<file path="config.mk">
export PLATFORM = ihp-sg13g2
export DESIGN_NAME = seg7_scan_ctrl
export DESIGN_NICKNAME = d
export VERILOG_FILES = /design/src/rtl/seg7_pkg.sv /design/src/rtl/seg7_hex_decode.sv /design/src/rtl/seg7_scan_ctrl.sv
export SDC_FILE = /design/constraint.sdc
export NUM_CORES = 1
export LEC_CHECK = 0
export BUFFER_PORTS_ARGS = -buffer_cell sg13g2_buf_4
export CORE_ASPECT_RATIO = 1.1
export CORE_MARGIN = 25
export CORE_UTILIZATION = 60
export DETAILED_ROUTE_END_ITERATION = 8
export PLACE_DENSITY = 0.89
export SETUP_SLACK_MARGIN = 0.05
export SYNTH_ARGS = -nofsm -noshare
export SYNTH_HDL_FRONTEND = slang
export SYNTH_SLANG_ARGS = --single-unit
</file>
<file path="constraint.sdc">
create_clock -name clk -period 2.85 [get_ports clk]
set_input_delay 0 -clock clk [delete_from_list [all_inputs] [get_ports clk]]
set_output_delay 0 -clock clk [all_outputs]
set_load 0.005 [all_outputs]
</file>
<file path="src/rtl/seg7_pkg.sv">
// rtl/seg7_pkg.sv - shared types and glyph table for the 7-segment scan controller
// Purpose: scan FSM state encoding, segment bit positions and the hex glyph
//   table used by seg7_scan_ctrl and seg7_hex_decode.
// Ports: none (package).
package seg7_pkg;

  typedef enum logic [1:0] {
    IDLE   = 2'd0,
    COMMIT = 2'd1,
    BLANK  = 2'd2,
    SHOW   = 2'd3
  } seg7_state_e;

  // Segment bit positions on seg_out.
  localparam int SEG_A = 0;
  localparam int SEG_B = 1;
  localparam int SEG_C = 2;
  localparam int SEG_D = 3;
  localparam int SEG_E = 4;
  localparam int SEG_F = 5;
  localparam int SEG_G = 6;

  // Glyphs for 0..F, index 15 is the leftmost element.
  localparam logic [15:0][6:0] HEX_GLYPH = {
    7'h71, 7'h79, 7'h5E, 7'h39, 7'h7C, 7'h77, 7'h6F, 7'h7F,
    7'h07, 7'h7D, 7'h6D, 7'h66, 7'h4F, 7'h5B, 7'h06, 7'h3F
  };

  function automatic logic [6:0] hex_glyph(input logic [3:0] nibble);
    return HEX_GLYPH[nibble];
  endfunction

endpackage

</file>
<file path="src/rtl/seg7_hex_decode.sv">
// rtl/seg7_hex_decode.sv - combinational hex nibble to 7-segment glyph decoder
// Purpose: maps a 4-bit value to its active-high a..g segment pattern.
// Ports:
//   nibble  in   4  hex value 0..F
//   glyph   out  7  segments a..g on bits 0..6
module seg7_hex_decode
  import seg7_pkg::*;
(
  input  logic [3:0] nibble,
  output logic [6:0] glyph
);

  always_comb begin
    glyph = hex_glyph(nibble);
  end

endmodule

</file>
<file path="src/rtl/seg7_scan_ctrl.sv">
// rtl/seg7_scan_ctrl.sv - multiplexed 7-segment scan controller with tear-free commit and PWM
// Purpose: holds one hex nibble per digit in shadow registers, copies them to
//   the live set at each frame start, and scans the digits with a blank gap
//   and 4-bit PWM brightness. Optional leading-zero blanking: SEG7_LZB_EN.
// Ports:
//   clk         in   1           system clock
//   rst_n       in   1           asynchronous active-low reset
//   ena         in   1           scan enable; low forces dark outputs and idle
//   wr_valid    in   1           nibble write request
//   wr_ready    out  1           low only in the commit cycle
//   wr_digit    in   DW          target digit (out-of-range writes are dropped)
//   wr_value    in   4           hex value
//   brightness  in   4           PWM duty in 1/16 of the show window
//   seg_out     out  7           segments a..g, active-high
//   dig_sel     out  NUM_DIGITS  one-hot digit enable, active-high
//   frame_tick  out  1           pulse on each commit cycle
module seg7_scan_ctrl
  import seg7_pkg::*;
#(
  parameter int NUM_DIGITS = 4,
  parameter int SLOT_CYC   = 1024,
  parameter int BLANK_CYC  = 16,
  localparam int DW        = $clog2(NUM_DIGITS)
) (
  input  logic                  clk,
  input  logic                  rst_n,
  input  logic                  ena,
  input  logic                  wr_valid,
  output logic                  wr_ready,
  input  logic [DW-1:0]         wr_digit,
  input  logic [3:0]            wr_value,
  input  logic [3:0]            brightness,
  output logic [6:0]            seg_out,
  output logic [NUM_DIGITS-1:0] dig_sel,
  output logic                  frame_tick
);

  localparam int CW = $clog2(SLOT_CYC);
  localparam logic [CW-1:0] BLANK_LAST = CW'(BLANK_CYC - 1);
  localparam logic [CW-1:0] SLOT_LAST  = CW'(SLOT_CYC - 1);
  localparam logic [CW-1:0] BLANK_OFS  = CW'(BLANK_CYC);
  localparam logic [DW-1:0] LAST_DIGIT = DW'(NUM_DIGITS - 1);
  localparam logic [DW:0]   NUM_DIG_W  = (DW + 1)'(NUM_DIGITS);

  seg7_state_e           state_q, state_d;
  logic [CW-1:0]         slot_cnt_q, slot_cnt_d;
  logic [DW-1:0]         digit_idx_q, digit_idx_d;
  logic [3:0]            shadow_q [NUM_DIGITS];
  logic [3:0]            shadow_d [NUM_DIGITS];
  logic [3:0]            live_q   [NUM_DIGITS];
  logic [3:0]            live_d   [NUM_DIGITS];
  logic [6:0]            seg_out_q, seg_out_d;
  logic [NUM_DIGITS-1:0] dig_sel_q, dig_sel_d;

  logic                  commit_now;
  logic                  wr_fire;
  logic [CW-1:0]         pwm_phase;
  logic                  pwm_on;
  logic                  digit_dark;
  logic [3:0]            cur_nibble;
  logic [6:0]            cur_glyph;

  // A commit that is interrupted by ena falling does not happen, so the
  // handshake stall and the tick follow the same qualified condition.
  assign commit_now = ena && (state_q == COMMIT);
  assign wr_ready   = !commit_now;
  assign wr_fire    = wr_valid && wr_ready;
  assign frame_tick = commit_now;

  // Outputs are registered, but ena low darkens them in the same cycle.
  assign seg_out = ena ? seg_out_q : '0;
  assign dig_sel = ena ? dig_sel_q : '0;

  assign cur_nibble = live_q[digit_idx_q];
  assign pwm_phase  = slot_cnt_q - BLANK_OFS;
  assign pwm_on     = pwm_phase[3:0] < brightness;

  seg7_hex_decode u_decode (
    .nibble (cur_nibble),
    .glyph  (cur_glyph)
  );

`ifdef SEG7_LZB_EN
  logic [NUM_DIGITS-1:0] blank_mask_q, blank_mask_d;

  // Scan from the most significant digit down; a digit is dark while every
  // digit at or above it is zero. Digit 0 always shows.
  always_comb begin
    logic zero_run;
    zero_run     = 1'b1;
    blank_mask_d = blank_mask_q;
    if (commit_now) begin
      for (int i = NUM_DIGITS - 1; i >= 0; i--) begin
        zero_run        = zero_run && (shadow_q[i] == 4'h0);
        blank_mask_d[i] = (i != 0) && zero_run;
      end
    end
  end

  always_ff @(posedge clk or negedge rst_n) begin
    if (!rst_n) begin
      blank_mask_q <= '0;
    end else begin
      blank_mask_q <= blank_mask_d;
    end
  end

  assign digit_dark = blank_mask_q[digit_idx_q];
`else
  assign digit_dark = 1'b0;
`endif

  always_comb begin
    shadow_d = shadow_q;
    if (wr_fire && ({1'b0, wr_digit} < NUM_DIG_W)) begin
      shadow_d[wr_digit] = wr_value;
    end
  end

  always_comb begin
    state_d     = state_q;
    slot_cnt_d  = slot_cnt_q;
    digit_idx_d = digit_idx_q;
    live_d      = live_q;
    seg_out_d   = '0;
    dig_sel_d   = '0;
    if (!ena) begin
      state_d     = IDLE;
      slot_cnt_d  = '0;
      digit_idx_d = '0;
    end else begin
      unique case (state_q)
        IDLE: begin
          state_d = COMMIT;
        end
        COMMIT: begin
          live_d      = shadow_q;
          state_d     = BLANK;
          slot_cnt_d  = '0;
          digit_idx_d = '0;
        end
        BLANK: begin
          slot_cnt_d = slot_cnt_q + 1'b1;
          if (slot_cnt_q == BLANK_LAST) begin
            state_d = SHOW;
          end
        end
        SHOW: begin
          dig_sel_d = NUM_DIGITS'(1) << digit_idx_q;
          if (pwm_on && !digit_dark) begin
            seg_out_d = cur_glyph;
          end
          if (slot_cnt_q == SLOT_LAST) begin
            slot_cnt_d = '0;
            if (digit_idx_q != LAST_DIGIT) begin
              digit_idx_d = digit_idx_q + 1'b1;
              state_d     = BLANK;
            end else begin
              state_d = COMMIT;
            end
          end else begin
            slot_cnt_d = slot_cnt_q + 1'b1;
          end
        end
        default: begin
          state_d = IDLE;
        end
      endcase
    end
  end

  always_ff @(posedge clk or negedge rst_n) begin
    if (!rst_n) begin
      state_q     <= IDLE;
      slot_cnt_q  <= '0;
      digit_idx_q <= '0;
      seg_out_q   <= '0;
      dig_sel_q   <= '0;
      for (int i = 0; i < NUM_DIGITS; i++) begin
        shadow_q[i] <= '0;
        live_q[i]   <= '0;
      end
    end else begin
      state_q     <= state_d;
      slot_cnt_q  <= slot_cnt_d;
      digit_idx_q <= digit_idx_d;
      seg_out_q   <= seg_out_d;
      dig_sel_q   <= dig_sel_d;
      shadow_q    <= shadow_d;
      live_q      <= live_d;
    end
  end

endmodule

</file>
**Yosys cells after proc, flatten, opt, wreduce, memory -nomap -nowiden**

Memory sizes are Yosys's and may differ from the RTL's.
Index checks and enable logic that the tools add are counted.

- Add/sub/neg operators: 3
- Magnitude comparators: 5
- Eq/ne operators: 11
- Shifts and indexed selects: 1
- Multiplexer cells: 26
- Bitwise logic cells: 2
- Reduce and logical (&&, ||, !) cells: 8

Operators with widths:

| operator | count |
|---|---|
| $mux 7 | 5 |
| $pmux 10 s3 | 1 |
| $mux 4 | 6 |
| $mux 10 | 2 |
| $bwmux 16 | 1 |
| $mux 2 | 7 |
| $add 10x1->10 const B | 1 |
| $eq 10x10->1 const B | 1 |
| $eq 10x4->1 const B | 1 |
| $ne 3x3->1 const B | 3 |
| $bmux 4 s2 | 1 |
| $demux 4 s2 | 1 |
| $pmux 2 s4 | 1 |
| $ge 3x3->1 const B | 2 |
| $not 2->3 | 2 |
| $lt 4x5->1 const B | 1 |
| $eq 2x2->1 const B | 2 |
| $lt 4x4->1 | 1 |
| $ne 4x1->1 const B | 1 |
| $pmux 2 s2 | 1 |
| $reduce_and 2->1 | 2 |
| $shl 1x2->4 const A | 1 |
| $sub 4x1->4 const B | 1 |
| $logic_and 1x1->1 | 3 |
| 8 further kinds | 8 |

- Register bits after elaboration: 57
- ROM bits: 112
- Input bits: 14
- Output and inout bits: 13
- Logic and storage cells: 70
- Memories kept: 1

Memories:

| memory | depth | width | rd ports | clocked after memory_dff | wr ports | line | source |
|---|---|---|---|---|---|---|---|
| (name not given) | 16 | 7 | 1 | 0 | 0 | seg7_pkg.sv:30 | `return HEX_GLYPH[nibble];` |

**Depth between registers and ports, before layout**

Gate-level depths: netlist of run 1.

- Word-level depth: 9
- Depth in mapped cells: 7
- Depth with buffers taken out: 5

**Hierarchy**

A second synthesis of run 1 with hierarchy kept.

- Cell total of the unflattened synthesis: 263
- Area, all modules: 5228.9 µm²

Modules (own cells, without submodules):

| module | times used | cells an instance | area an instance (µm²) | sequential area each (µm²) |
|---|---|---|---|---|
| seg7_scan_ctrl | 1 | 231 | 4880.7 | 2792.4 |
| seg7_hex_decode | 1 | 32 | 348.3 | 0.0 |

**Worst setup path before layout of run 1**

No wires, ideal clock.

- Path kind: reg-to-reg
- From: register slot_cnt_q[0]
- To: register state_q[1]
- Library setup time: 0.127 ns
- Arrival time: 0.954 ns
- Setup slack: 1.769 ns
- Stages on the path, launching flop included: 6
- Clock period less this slack: 1.081 ns
- Cell sequence: dfrbpq_1 nand4_1 nor2_2 and4_1 and3_1 nor3_1

- Word-level cells in the longest chain between the ends: 3

Ends and longest elaborated chain:

| element | line | source |
|---|---|---|
| start, declared | seg7_scan_ctrl.sv:46 | `logic [CW-1:0] slot_cnt_q, slot_cnt_d;` |
| start signal, assigned | seg7_scan_ctrl.sv:185 | `slot_cnt_q <= slot_cnt_d;` |
| $eq 10x10->1 / $eq 10x4->1 (equally long branches) | seg7_scan_ctrl.sv:153, seg7_scan_ctrl.sv:144 |  |
| $ne 3x3->1 (no source line) | -- |  |
| $reduce_and 2->1 (no source line) * | -- |  |
| end signal, assigned | seg7_scan_ctrl.sv:184 | `state_q <= state_d;` |
| end, declared | seg7_scan_ctrl.sv:45 | `seg7_state_e state_q, state_d;` |

Mark *: on every way between the ends. The rest lies on a longest branch, timed or not.
A chain may end at the register's enable or synchronous reset.

**Worst setup path after layout of run 1**

- From: register slot_cnt_q[2]
- To: register digit_idx_q[0]

- Word-level cells in the longest chain between the ends: 3

Ends and longest elaborated chain:

| element | line | source |
|---|---|---|
| $eq 10x10->1 | seg7_scan_ctrl.sv:153 | `if (slot_cnt_q == SLOT_LAST) begin` |
| $ne 3x3->1 (no source line) | -- |  |
| $reduce_and 3->1 (no source line) | -- |  |
| end signal, assigned | seg7_scan_ctrl.sv:186 | `digit_idx_q <= digit_idx_d;` |
| end, declared | seg7_scan_ctrl.sv:47 | `logic [DW-1:0] digit_idx_q, digit_idx_d;` |

Every way passes these cells.

==> impl_summary.log, run 1 <==
[metrics] status: complete, but fails checks
[metrics] failing checks: max-fanout violations
[metrics] most common cell after layout, fill and taps aside: sg13g2_dfrbpq_1
[metrics] top-level I/O count: 27
[metrics] Net count, final: 303
[metrics] TritonCTS Sinks: 57
[metrics] number of distinct library cells after synthesis: 32
[metrics] via count: 1816
[metrics] Worst EP arrival: 1.53 ns
[metrics] Synth Cell Area: 0.00485 mm²
[metrics] clock buffer count from CTS: 17
[metrics] antenna violations before repair: 0
[metrics] number of design rule violations left after detail routing: 0
[metrics] insertion delay to the later sink of the worst-skew pair: 0.33 ns
[metrics] global route total overflow: 0
[metrics] vias in the first global route: 1933
[metrics] Max-cap violations: 0
[metrics] vertical die dimension: 144 µm
[metrics] final number of setup-violating endpoints: 0
[metrics] mean area per synthesized cell: 21.0 µm²
[metrics] Setup TNS Final: 0 ns
[metrics] H-tree level count: 4
[metrics] Clock Skew: 0.00616 ns
[metrics] setup repair after global routing missed its margin: no
[metrics] path category of the worst min-delay check: input port to flop
[metrics] crit path setup slack, layout: 1.52 ns
[metrics] count of standard-cell rows: 24
[metrics] critical path required time: 3.05 ns
[metrics] number of max-fanout violations in the final report: 1
[metrics] detailed-router iteration count before antenna repair: 6
[metrics] First DRT Iteration DRCs: 106
[metrics] CP startpoint: slot_cnt_q[2]$_DFFE_PN0P_
[metrics] FMAX: 749 MHz
[metrics] highest ir drop seen on vdd: 7.56 mV
[metrics] time the final worst path needs with I/O delays and setup: 1.33 ns
[metrics] total power: 2.34 mW
[metrics] area of the core: 0.00771 mm²
[metrics] slew at the pin closest to its max-slew limit: 0.398 ns
[metrics] reg-to-reg setup timing slack: 1.52 ns
[metrics] CTS root buf: sg13g2_buf_4
[metrics] pins over their slew limit: 0
[metrics] cell area power density: 405 mW/mm²
[metrics] Area growth, synth to finish: 19.0%
[metrics] global-route usage over all layers: 5.50%
[metrics] wire length of the first global-routing pass: 11.8 mm
[metrics] Buffers on Ports: 26
[metrics] Final Hold Viols: 0
[metrics] post-cts resize count: 0
[metrics] number of tap cells added at floorplan: 0
[metrics] Critical Path Start Type: flop
[metrics] number of warning messages in the yosys log: 1
[metrics] crit path kind: flop to flop
[metrics] Seq/Total Area, Yosys: 57.6%
[metrics] worst slew margin relative to its limit: 84.1%
[metrics] maximum number of pins on one net before global-route repair: 17
[metrics] number of instances in the synthesized netlist: 231
[metrics] top library cells by usage in the layout, fill and taps aside: sg13g2_dfrbpq_1, sg13g2_mux2_1, sg13g2_buf_4
[metrics] gpl congestion: 0.513
[metrics] share of layout cells above drive strength 1: 16.3%
[metrics] clk buf depth: 2
[metrics] DR vias/cell: 6.18
[metrics] horizontal extent of the die: 136 µm
[metrics] Die Outline Area: 0.0196 mm²
[metrics] routed length per placed instance: 24.3 µm
[metrics] initial cell density of the core: 62.9%
[metrics] number of standard cells in the final layout excluding fillers: 294
[metrics] element type at the critical path end: flop
[metrics] Antenna Nets Post-Route: 0
[metrics] wire length after detailed routing: 7.13 mm
[metrics] placed cell count: 264
[metrics] reg2reg start: slot_cnt_q[2]$_DFFE_PN0P_
[metrics] Clock Pin Slew Worst Setup and Hold Paths: 0.03 ns
[metrics] minimum setup slack after placement: 1.54 ns
[metrics] critical-path maximum fanout: 5
[metrics] Leakage Power: 167 nW
[metrics] number of synthesized register bits: 57
[metrics] main flop type after synthesis: sg13g2_dfrbpq_1
[metrics] post-DP HPWL: 5.32 mm
[metrics] filler cell count: 305
[metrics] period utilization: 46.8%
[metrics] beginning of the worst hold path: wr_valid
[metrics] Post-Synthesis Net Count: 245
[metrics] count of antenna diodes in the layout: 0
[metrics] CTS tree: done
## flip-flops by register name, indices dropped and copies added (netlist names)
signal       cells
seg_out_q        7
state_q          2
digit_idx_q      2
slot_cnt_q      10
dig_sel_q        4
shadow_q        16
live_q          16
## worst max-delay path: stages, from the launching register on
cell and delay, ns:
sg13g2_dfrbpq_1 0.23, sg13g2_nand4_1 0.38, sg13g2_nor4_2 0.25, sg13g2_nand2_1 0.13, sg13g2_o21ai_1 0.12, sg13g2_a21oi_1 0.09
## worst paths after layout
check,to,cells past startpoint
min in group asynchronous,slot_cnt_q[9]$_DFFE_PN0P_,2
max,digit_idx_q[0]$_DFFE_PN0P_,5
max in group asynchronous,live_q[1]$_DFFE_PN0P_,5
min reg2reg,shadow_q[3]$_DFFE_PN0P_,1
max reg2reg,digit_idx_q[0]$_DFFE_PN0P_,5
min,shadow_q[7]$_DFFE_PN0P_,3
## cells by family after synthesis
group                     after synthesis  synth area share, %
and+or+nand+nor                        82                 15.3
DFF                                    57                 57.6
muxes                                  37                 15.5
AOI/OAI and AO/OA                      24                 5.16
buffers and inverters                  21                 3.52
xor gates and xnor gates               10                 2.99
## power by group
group          switching [mW]  internal, mW
registers              0.0653          1.30
clock network           0.228         0.429
logic                   0.137         0.173
total                   0.431          1.91
## layer usage
metal   GRT usage, %  wire length [µm]
Metal3          8.44              3060
Metal4         0.388               241
Metal2          13.7              3830
Metal5             0                 0
## synthesized netlist by cell type (all sizes together), types with 2 or more instances
cell	count	area, µm²
a21oi	5	45.4
a221oi	4	58.1
a22oi	6	65.1
and2	14	127
buf	9	98.0
dfrbpq	57	2790
inv	12	72.6
mux2	33	599
mux4	4	152
nand2	16	116
nand2b	4	36.3
nand3	4	36.3
nand4	5	54.4
nor2	19	142
nor2b	6	54.4
nor3	6	61.7
nor4	3	43.5
o21ai	9	81.6
or4	2	29.0
xnor2	3	43.5
xor2	7	102
## metrics by stage
step / utilization, % / hold WS, ns / cell area, µm²
final: 74.9 / 0.0419 / 5770
after floorplan: - / 0.0970 / 4850
after global placement: 68.1 / 0.205 / 5250
after CTS: 74.9 / 0.0265 / 5770
after global routing: 74.9 / 0.0197 / 5770
after detailed placement: 68.1 / 0.205 / 5250
## layout make-up
cell class	instances	area, µm²	area share (%)
Multi-Input combinational cell	153	1890	32.7
Sequential cell	57	2790	48.4
Clock buffer	17	392	6.79
Inverter	12	72.6	1.26
Timing Repair Buffer	48	591	10.2
Clock inverter	7	38.1	0.660
## what timing repair did
item	4_1_cts	5_1_grt
hold buffers	6	0
setup buffers	0	0
hold endpoints to repair	26	0
Note: power is estimated with default switching activity, not from simulation.
==> run 2, diff against run 1 <==
--- a/config.mk
+++ b/config.mk
@@ -8,9 +8,9 @@
 export BUFFER_PORTS_ARGS = -buffer_cell sg13g2_buf_4
 export CORE_ASPECT_RATIO = 1.1
 export CORE_MARGIN = 25
-export CORE_UTILIZATION = 60
+export CORE_UTILIZATION = 52
 export DETAILED_ROUTE_END_ITERATION = 8
-export PLACE_DENSITY = 0.89
+export PLACE_DENSITY = 0.82
 export SETUP_SLACK_MARGIN = 0.05
 export SYNTH_ARGS = -nofsm -noshare
 export SYNTH_HDL_FRONTEND = slang
==> constraint.sdc (replaced) <==
create_clock -name clk -period 1.1 [get_ports clk]
set_input_delay 0 -clock clk [delete_from_list [all_inputs] [get_ports clk]]
set_output_delay 0 -clock clk [all_outputs]
set_load 0.005 [all_outputs]
==> impl_summary.log, run 2 (same netlist as run 1, synthesis figures left out) <==
[metrics] gpl congestion: 0.509 (was 0.513)
[metrics] Net count, final: 340 (was 303)
[metrics] Antenna Nets Post-Route: 0 (unchanged)
[metrics] share of layout cells above drive strength 1: 26.0% (was 16.3%)
[metrics] worst slew margin relative to its limit: 91.1% (was 84.1%)
[metrics] total power: 6.26 mW (was 2.34 mW)
[metrics] cell area power density: 995 mW/mm² (was 405 mW/mm²)
[metrics] Critical Path Start Type: flop (unchanged)
[metrics] FMAX: 930 MHz (was 749 MHz)
[metrics] critical path required time: 1.29 ns (was 3.05 ns)
[metrics] DR vias/cell: 6.08 (was 6.18)
[metrics] Setup TNS Final: 0 ns (unchanged)
[metrics] Area growth, synth to finish: 29.6% (was 19.0%)
[metrics] setup repair after global routing missed its margin: yes (was no)
[metrics] Clock Skew: 0.00317 ns (was 0.00616 ns)
[metrics] CP startpoint: digit_idx_q[0]$_DFFE_PN0P_ (was slot_cnt_q[2]$_DFFE_PN0P_)
[metrics] wire length of the first global-routing pass: 12.6 mm (was 11.8 mm)
[metrics] count of antenna diodes in the layout: 0 (unchanged)
[metrics] status: complete, but fails checks (unchanged)
[metrics] number of design rule violations left after detail routing: 0 (unchanged)
[metrics] wire length after detailed routing: 8.09 mm (was 7.13 mm)
[metrics] failing checks: max-fanout violations (unchanged)
[metrics] via count: 2012 (was 1816)
[metrics] Clock Pin Slew Worst Setup and Hold Paths: 0.03 ns (about the same)
[metrics] post-DP HPWL: 5.61 mm (was 5.32 mm)
[metrics] clk buf depth: 2 (unchanged)
[metrics] final number of setup-violating endpoints: 0 (unchanged)
[metrics] horizontal extent of the die: 142 µm (was 136 µm)
[metrics] Max-cap violations: 0 (unchanged)
[metrics] destination of the worst hold path: seg_out_q[3]$_DFF_PN0_ (was shadow_q[7]$_DFFE_PN0P_)
[metrics] Die Outline Area: 0.0215 mm² (was 0.0196 mm²)
[metrics] Crit. path cell count: 5 (unchanged)
[metrics] element type at the critical path end: flop (unchanged)
[metrics] Worst EP arrival: 1.27 ns (was 1.53 ns)
[metrics] number of tap cells added at floorplan: 0 (unchanged)
[metrics] CTS root buf: sg13g2_buf_4 (unchanged)
[metrics] highest cell delay on the worst timing path: 0.30 ns (was 0.38 ns)
[metrics] H-tree level count: 4 (unchanged)
[metrics] time the final worst path needs with I/O delays and setup: 1.07 ns (was 1.33 ns)
[metrics] maximum number of pins on one net before global-route repair: 17 (unchanged)
[metrics] Buffers on Ports: 26 (unchanged)
[metrics] global-route usage over all layers: 5.33% (was 5.50%)
[metrics] path category of the worst min-delay check: input port to flop (unchanged)
[metrics] master of the slowest instance on the critical path: sg13g2_mux4_1 (was sg13g2_nand4_1)
[metrics] reg-to-reg setup timing slack: 0.03 ns (was 1.52 ns)
[metrics] top library cells by usage in the layout, fill and taps aside: sg13g2_dfrbpq_1, sg13g2_buf_1, sg13g2_mux2_1 (was sg13g2_dfrbpq_1, sg13g2_mux2_1, sg13g2_buf_4)
[metrics] depth of the worst register-to-register path: 5 (unchanged)
[metrics] TritonCTS Sinks: 57 (unchanged)
[metrics] detailed-router iteration count before antenna repair: 4 (was 6)
[metrics] beginning of the worst hold path: brightness[3] (was wr_valid)
[metrics] pins over their slew limit: 0 (unchanged)
[metrics] worst reg2reg path endpoint: seg_out_q[5]$_DFF_PN0_ (was digit_idx_q[0]$_DFFE_PN0P_)
[metrics] highest ir drop seen on vdd: 14.7 mV (was 7.56 mV)
[metrics] reg2reg start: digit_idx_q[0]$_DFFE_PN0P_ (was slot_cnt_q[2]$_DFFE_PN0P_)
[metrics] vias in the first global route: 2025 (was 1933)
[metrics] worst path buffer plus inverter count: 1 (was 0)
[metrics] post-layout util: 70.1% (was 74.9%)
[metrics] largest registers: live_q (16), shadow_q (16), slot_cnt_q (10) (unchanged)
[metrics] clock buffer count from CTS: 17 (unchanged)
[metrics] initial cell density of the core: 54.1% (was 62.9%)
[metrics] most common cell after layout, fill and taps aside: sg13g2_dfrbpq_1 (unchanged)
[metrics] vertical die dimension: 151 µm (was 144 µm)
[metrics] critical-path maximum fanout: 5 (unchanged)
[metrics] Final Hold Viols: 0 (unchanged)
[metrics] First DRT Iteration DRCs: 125 (was 106)
[metrics] cell depth of the worst min-delay path: 4 (was 3)
[metrics] slew at the pin closest to its max-slew limit: 0.223 ns (was 0.398 ns)
[metrics] CTS tree: done (unchanged)
[metrics] insertion delay to the later sink of the worst-skew pair: 0.33 ns (about the same)
[metrics] kind of cell with the highest combined delay on the critical path: multiplexers (was simple AND/OR/NAND/NOR gates)
[metrics] antenna violations before repair: 0 (unchanged)
[metrics] cell-by-cell listing of the critical path: mux4_1, buf_1, nor2_2, o21ai_1, a221oi_1 (was nand4_1, nor4_2, nand2_1, o21ai_1, a21oi_1)
[metrics] period utilization: 97.7% (was 46.8%)
[metrics] crit path kind: flop to flop (unchanged)
[metrics] routed length per placed instance: 24.4 µm (was 24.3 µm)
[metrics] area of the core: 0.00896 mm² (was 0.00771 mm²)
[metrics] Leakage Power: 223 nW (was 167 nW)
[metrics] top-level I/O count: 27 (unchanged)
[metrics] count of standard-cell rows: 26 (was 24)
[metrics] global route total overflow: 0 (unchanged)
[metrics] number of max-fanout violations in the final report: 1 (unchanged)
run 2: cell count changes in the layout (fill, tap and decap cells not counted), sizes merged:
cell         delta
buf            +33
dlygate4sd3     +4
run 2: final cells by class:
type	count	area (µm²)
multi-input cells	153	1940
fillers	376	2680
clock inverters	7	38.1
flip-flops and latches	57	2800
clock buffers	17	392
inverters	12	81.6
repair buffers	85	1030
run 2: worst reg2reg max path, stage delays in order (launching register included):
cell             delay [ns]
sg13g2_dfrbpq_2        0.23
sg13g2_mux4_1          0.30
sg13g2_buf_1           0.12
sg13g2_nor2_2          0.06
sg13g2_o21ai_1         0.07
sg13g2_a221oi_1        0.15
run 2: layer usage:
layer / track usage, % / wire length, µm / up-vias
Metal5: 0 / 0 / -
Metal4: 0.0839 / 299 / 0
Metal3: 7.61 / 3290 / 55
Metal2: 14.3 / 4500 / 896
Metal1: - / - / 1061
run 2: worst max path at each step:
| stage | end |
|---|---|
| detailed placement | seg_out_q[6]$_DFF_PN0_ |
| global route | seg_out_q[0]$_DFF_PN0_ |
| CTS | wr_ready |
| floorplan | state_q[1]$_DFFE_PN0P_ |
| global placement | seg_out_q[3]$_DFF_PN0_ |
| finish | seg_out_q[5]$_DFF_PN0_ |
run 2: metrics by stage:
step / hold WS [ns] / cells / cell area, µm² / setup slack, ns
floorplan: 0.0970 / 231 / 4850 / 0.0408
global placement: 0.205 / 283 / 5390 / 0.0114
finish: 0.0371 / 331 / 6290 / 0.0253
CTS: 0.0272 / 321 / 6040 / 0.00217
detailed placement: 0.206 / 283 / 5390 / -0.0485
global route: 0.0388 / 331 / 6290 / -0.0327
run 2: timing repair:
item | 4_1_cts | 5_1_grt
hold endpoints to repair | 26 | 0
hold buffers | 10 | 0
resized for setup | 9 | 33
setup buffers | 4 | 10
pin swaps | 2 | 11
endpoints found under the setup margin | 14 | 21
run 2: power breakdown:
group,internal [mW],total [mW],switching [mW]
clock network,1.11,1.70,0.589
registers,3.38,3.54,0.159
logic,0.568,1.01,0.445
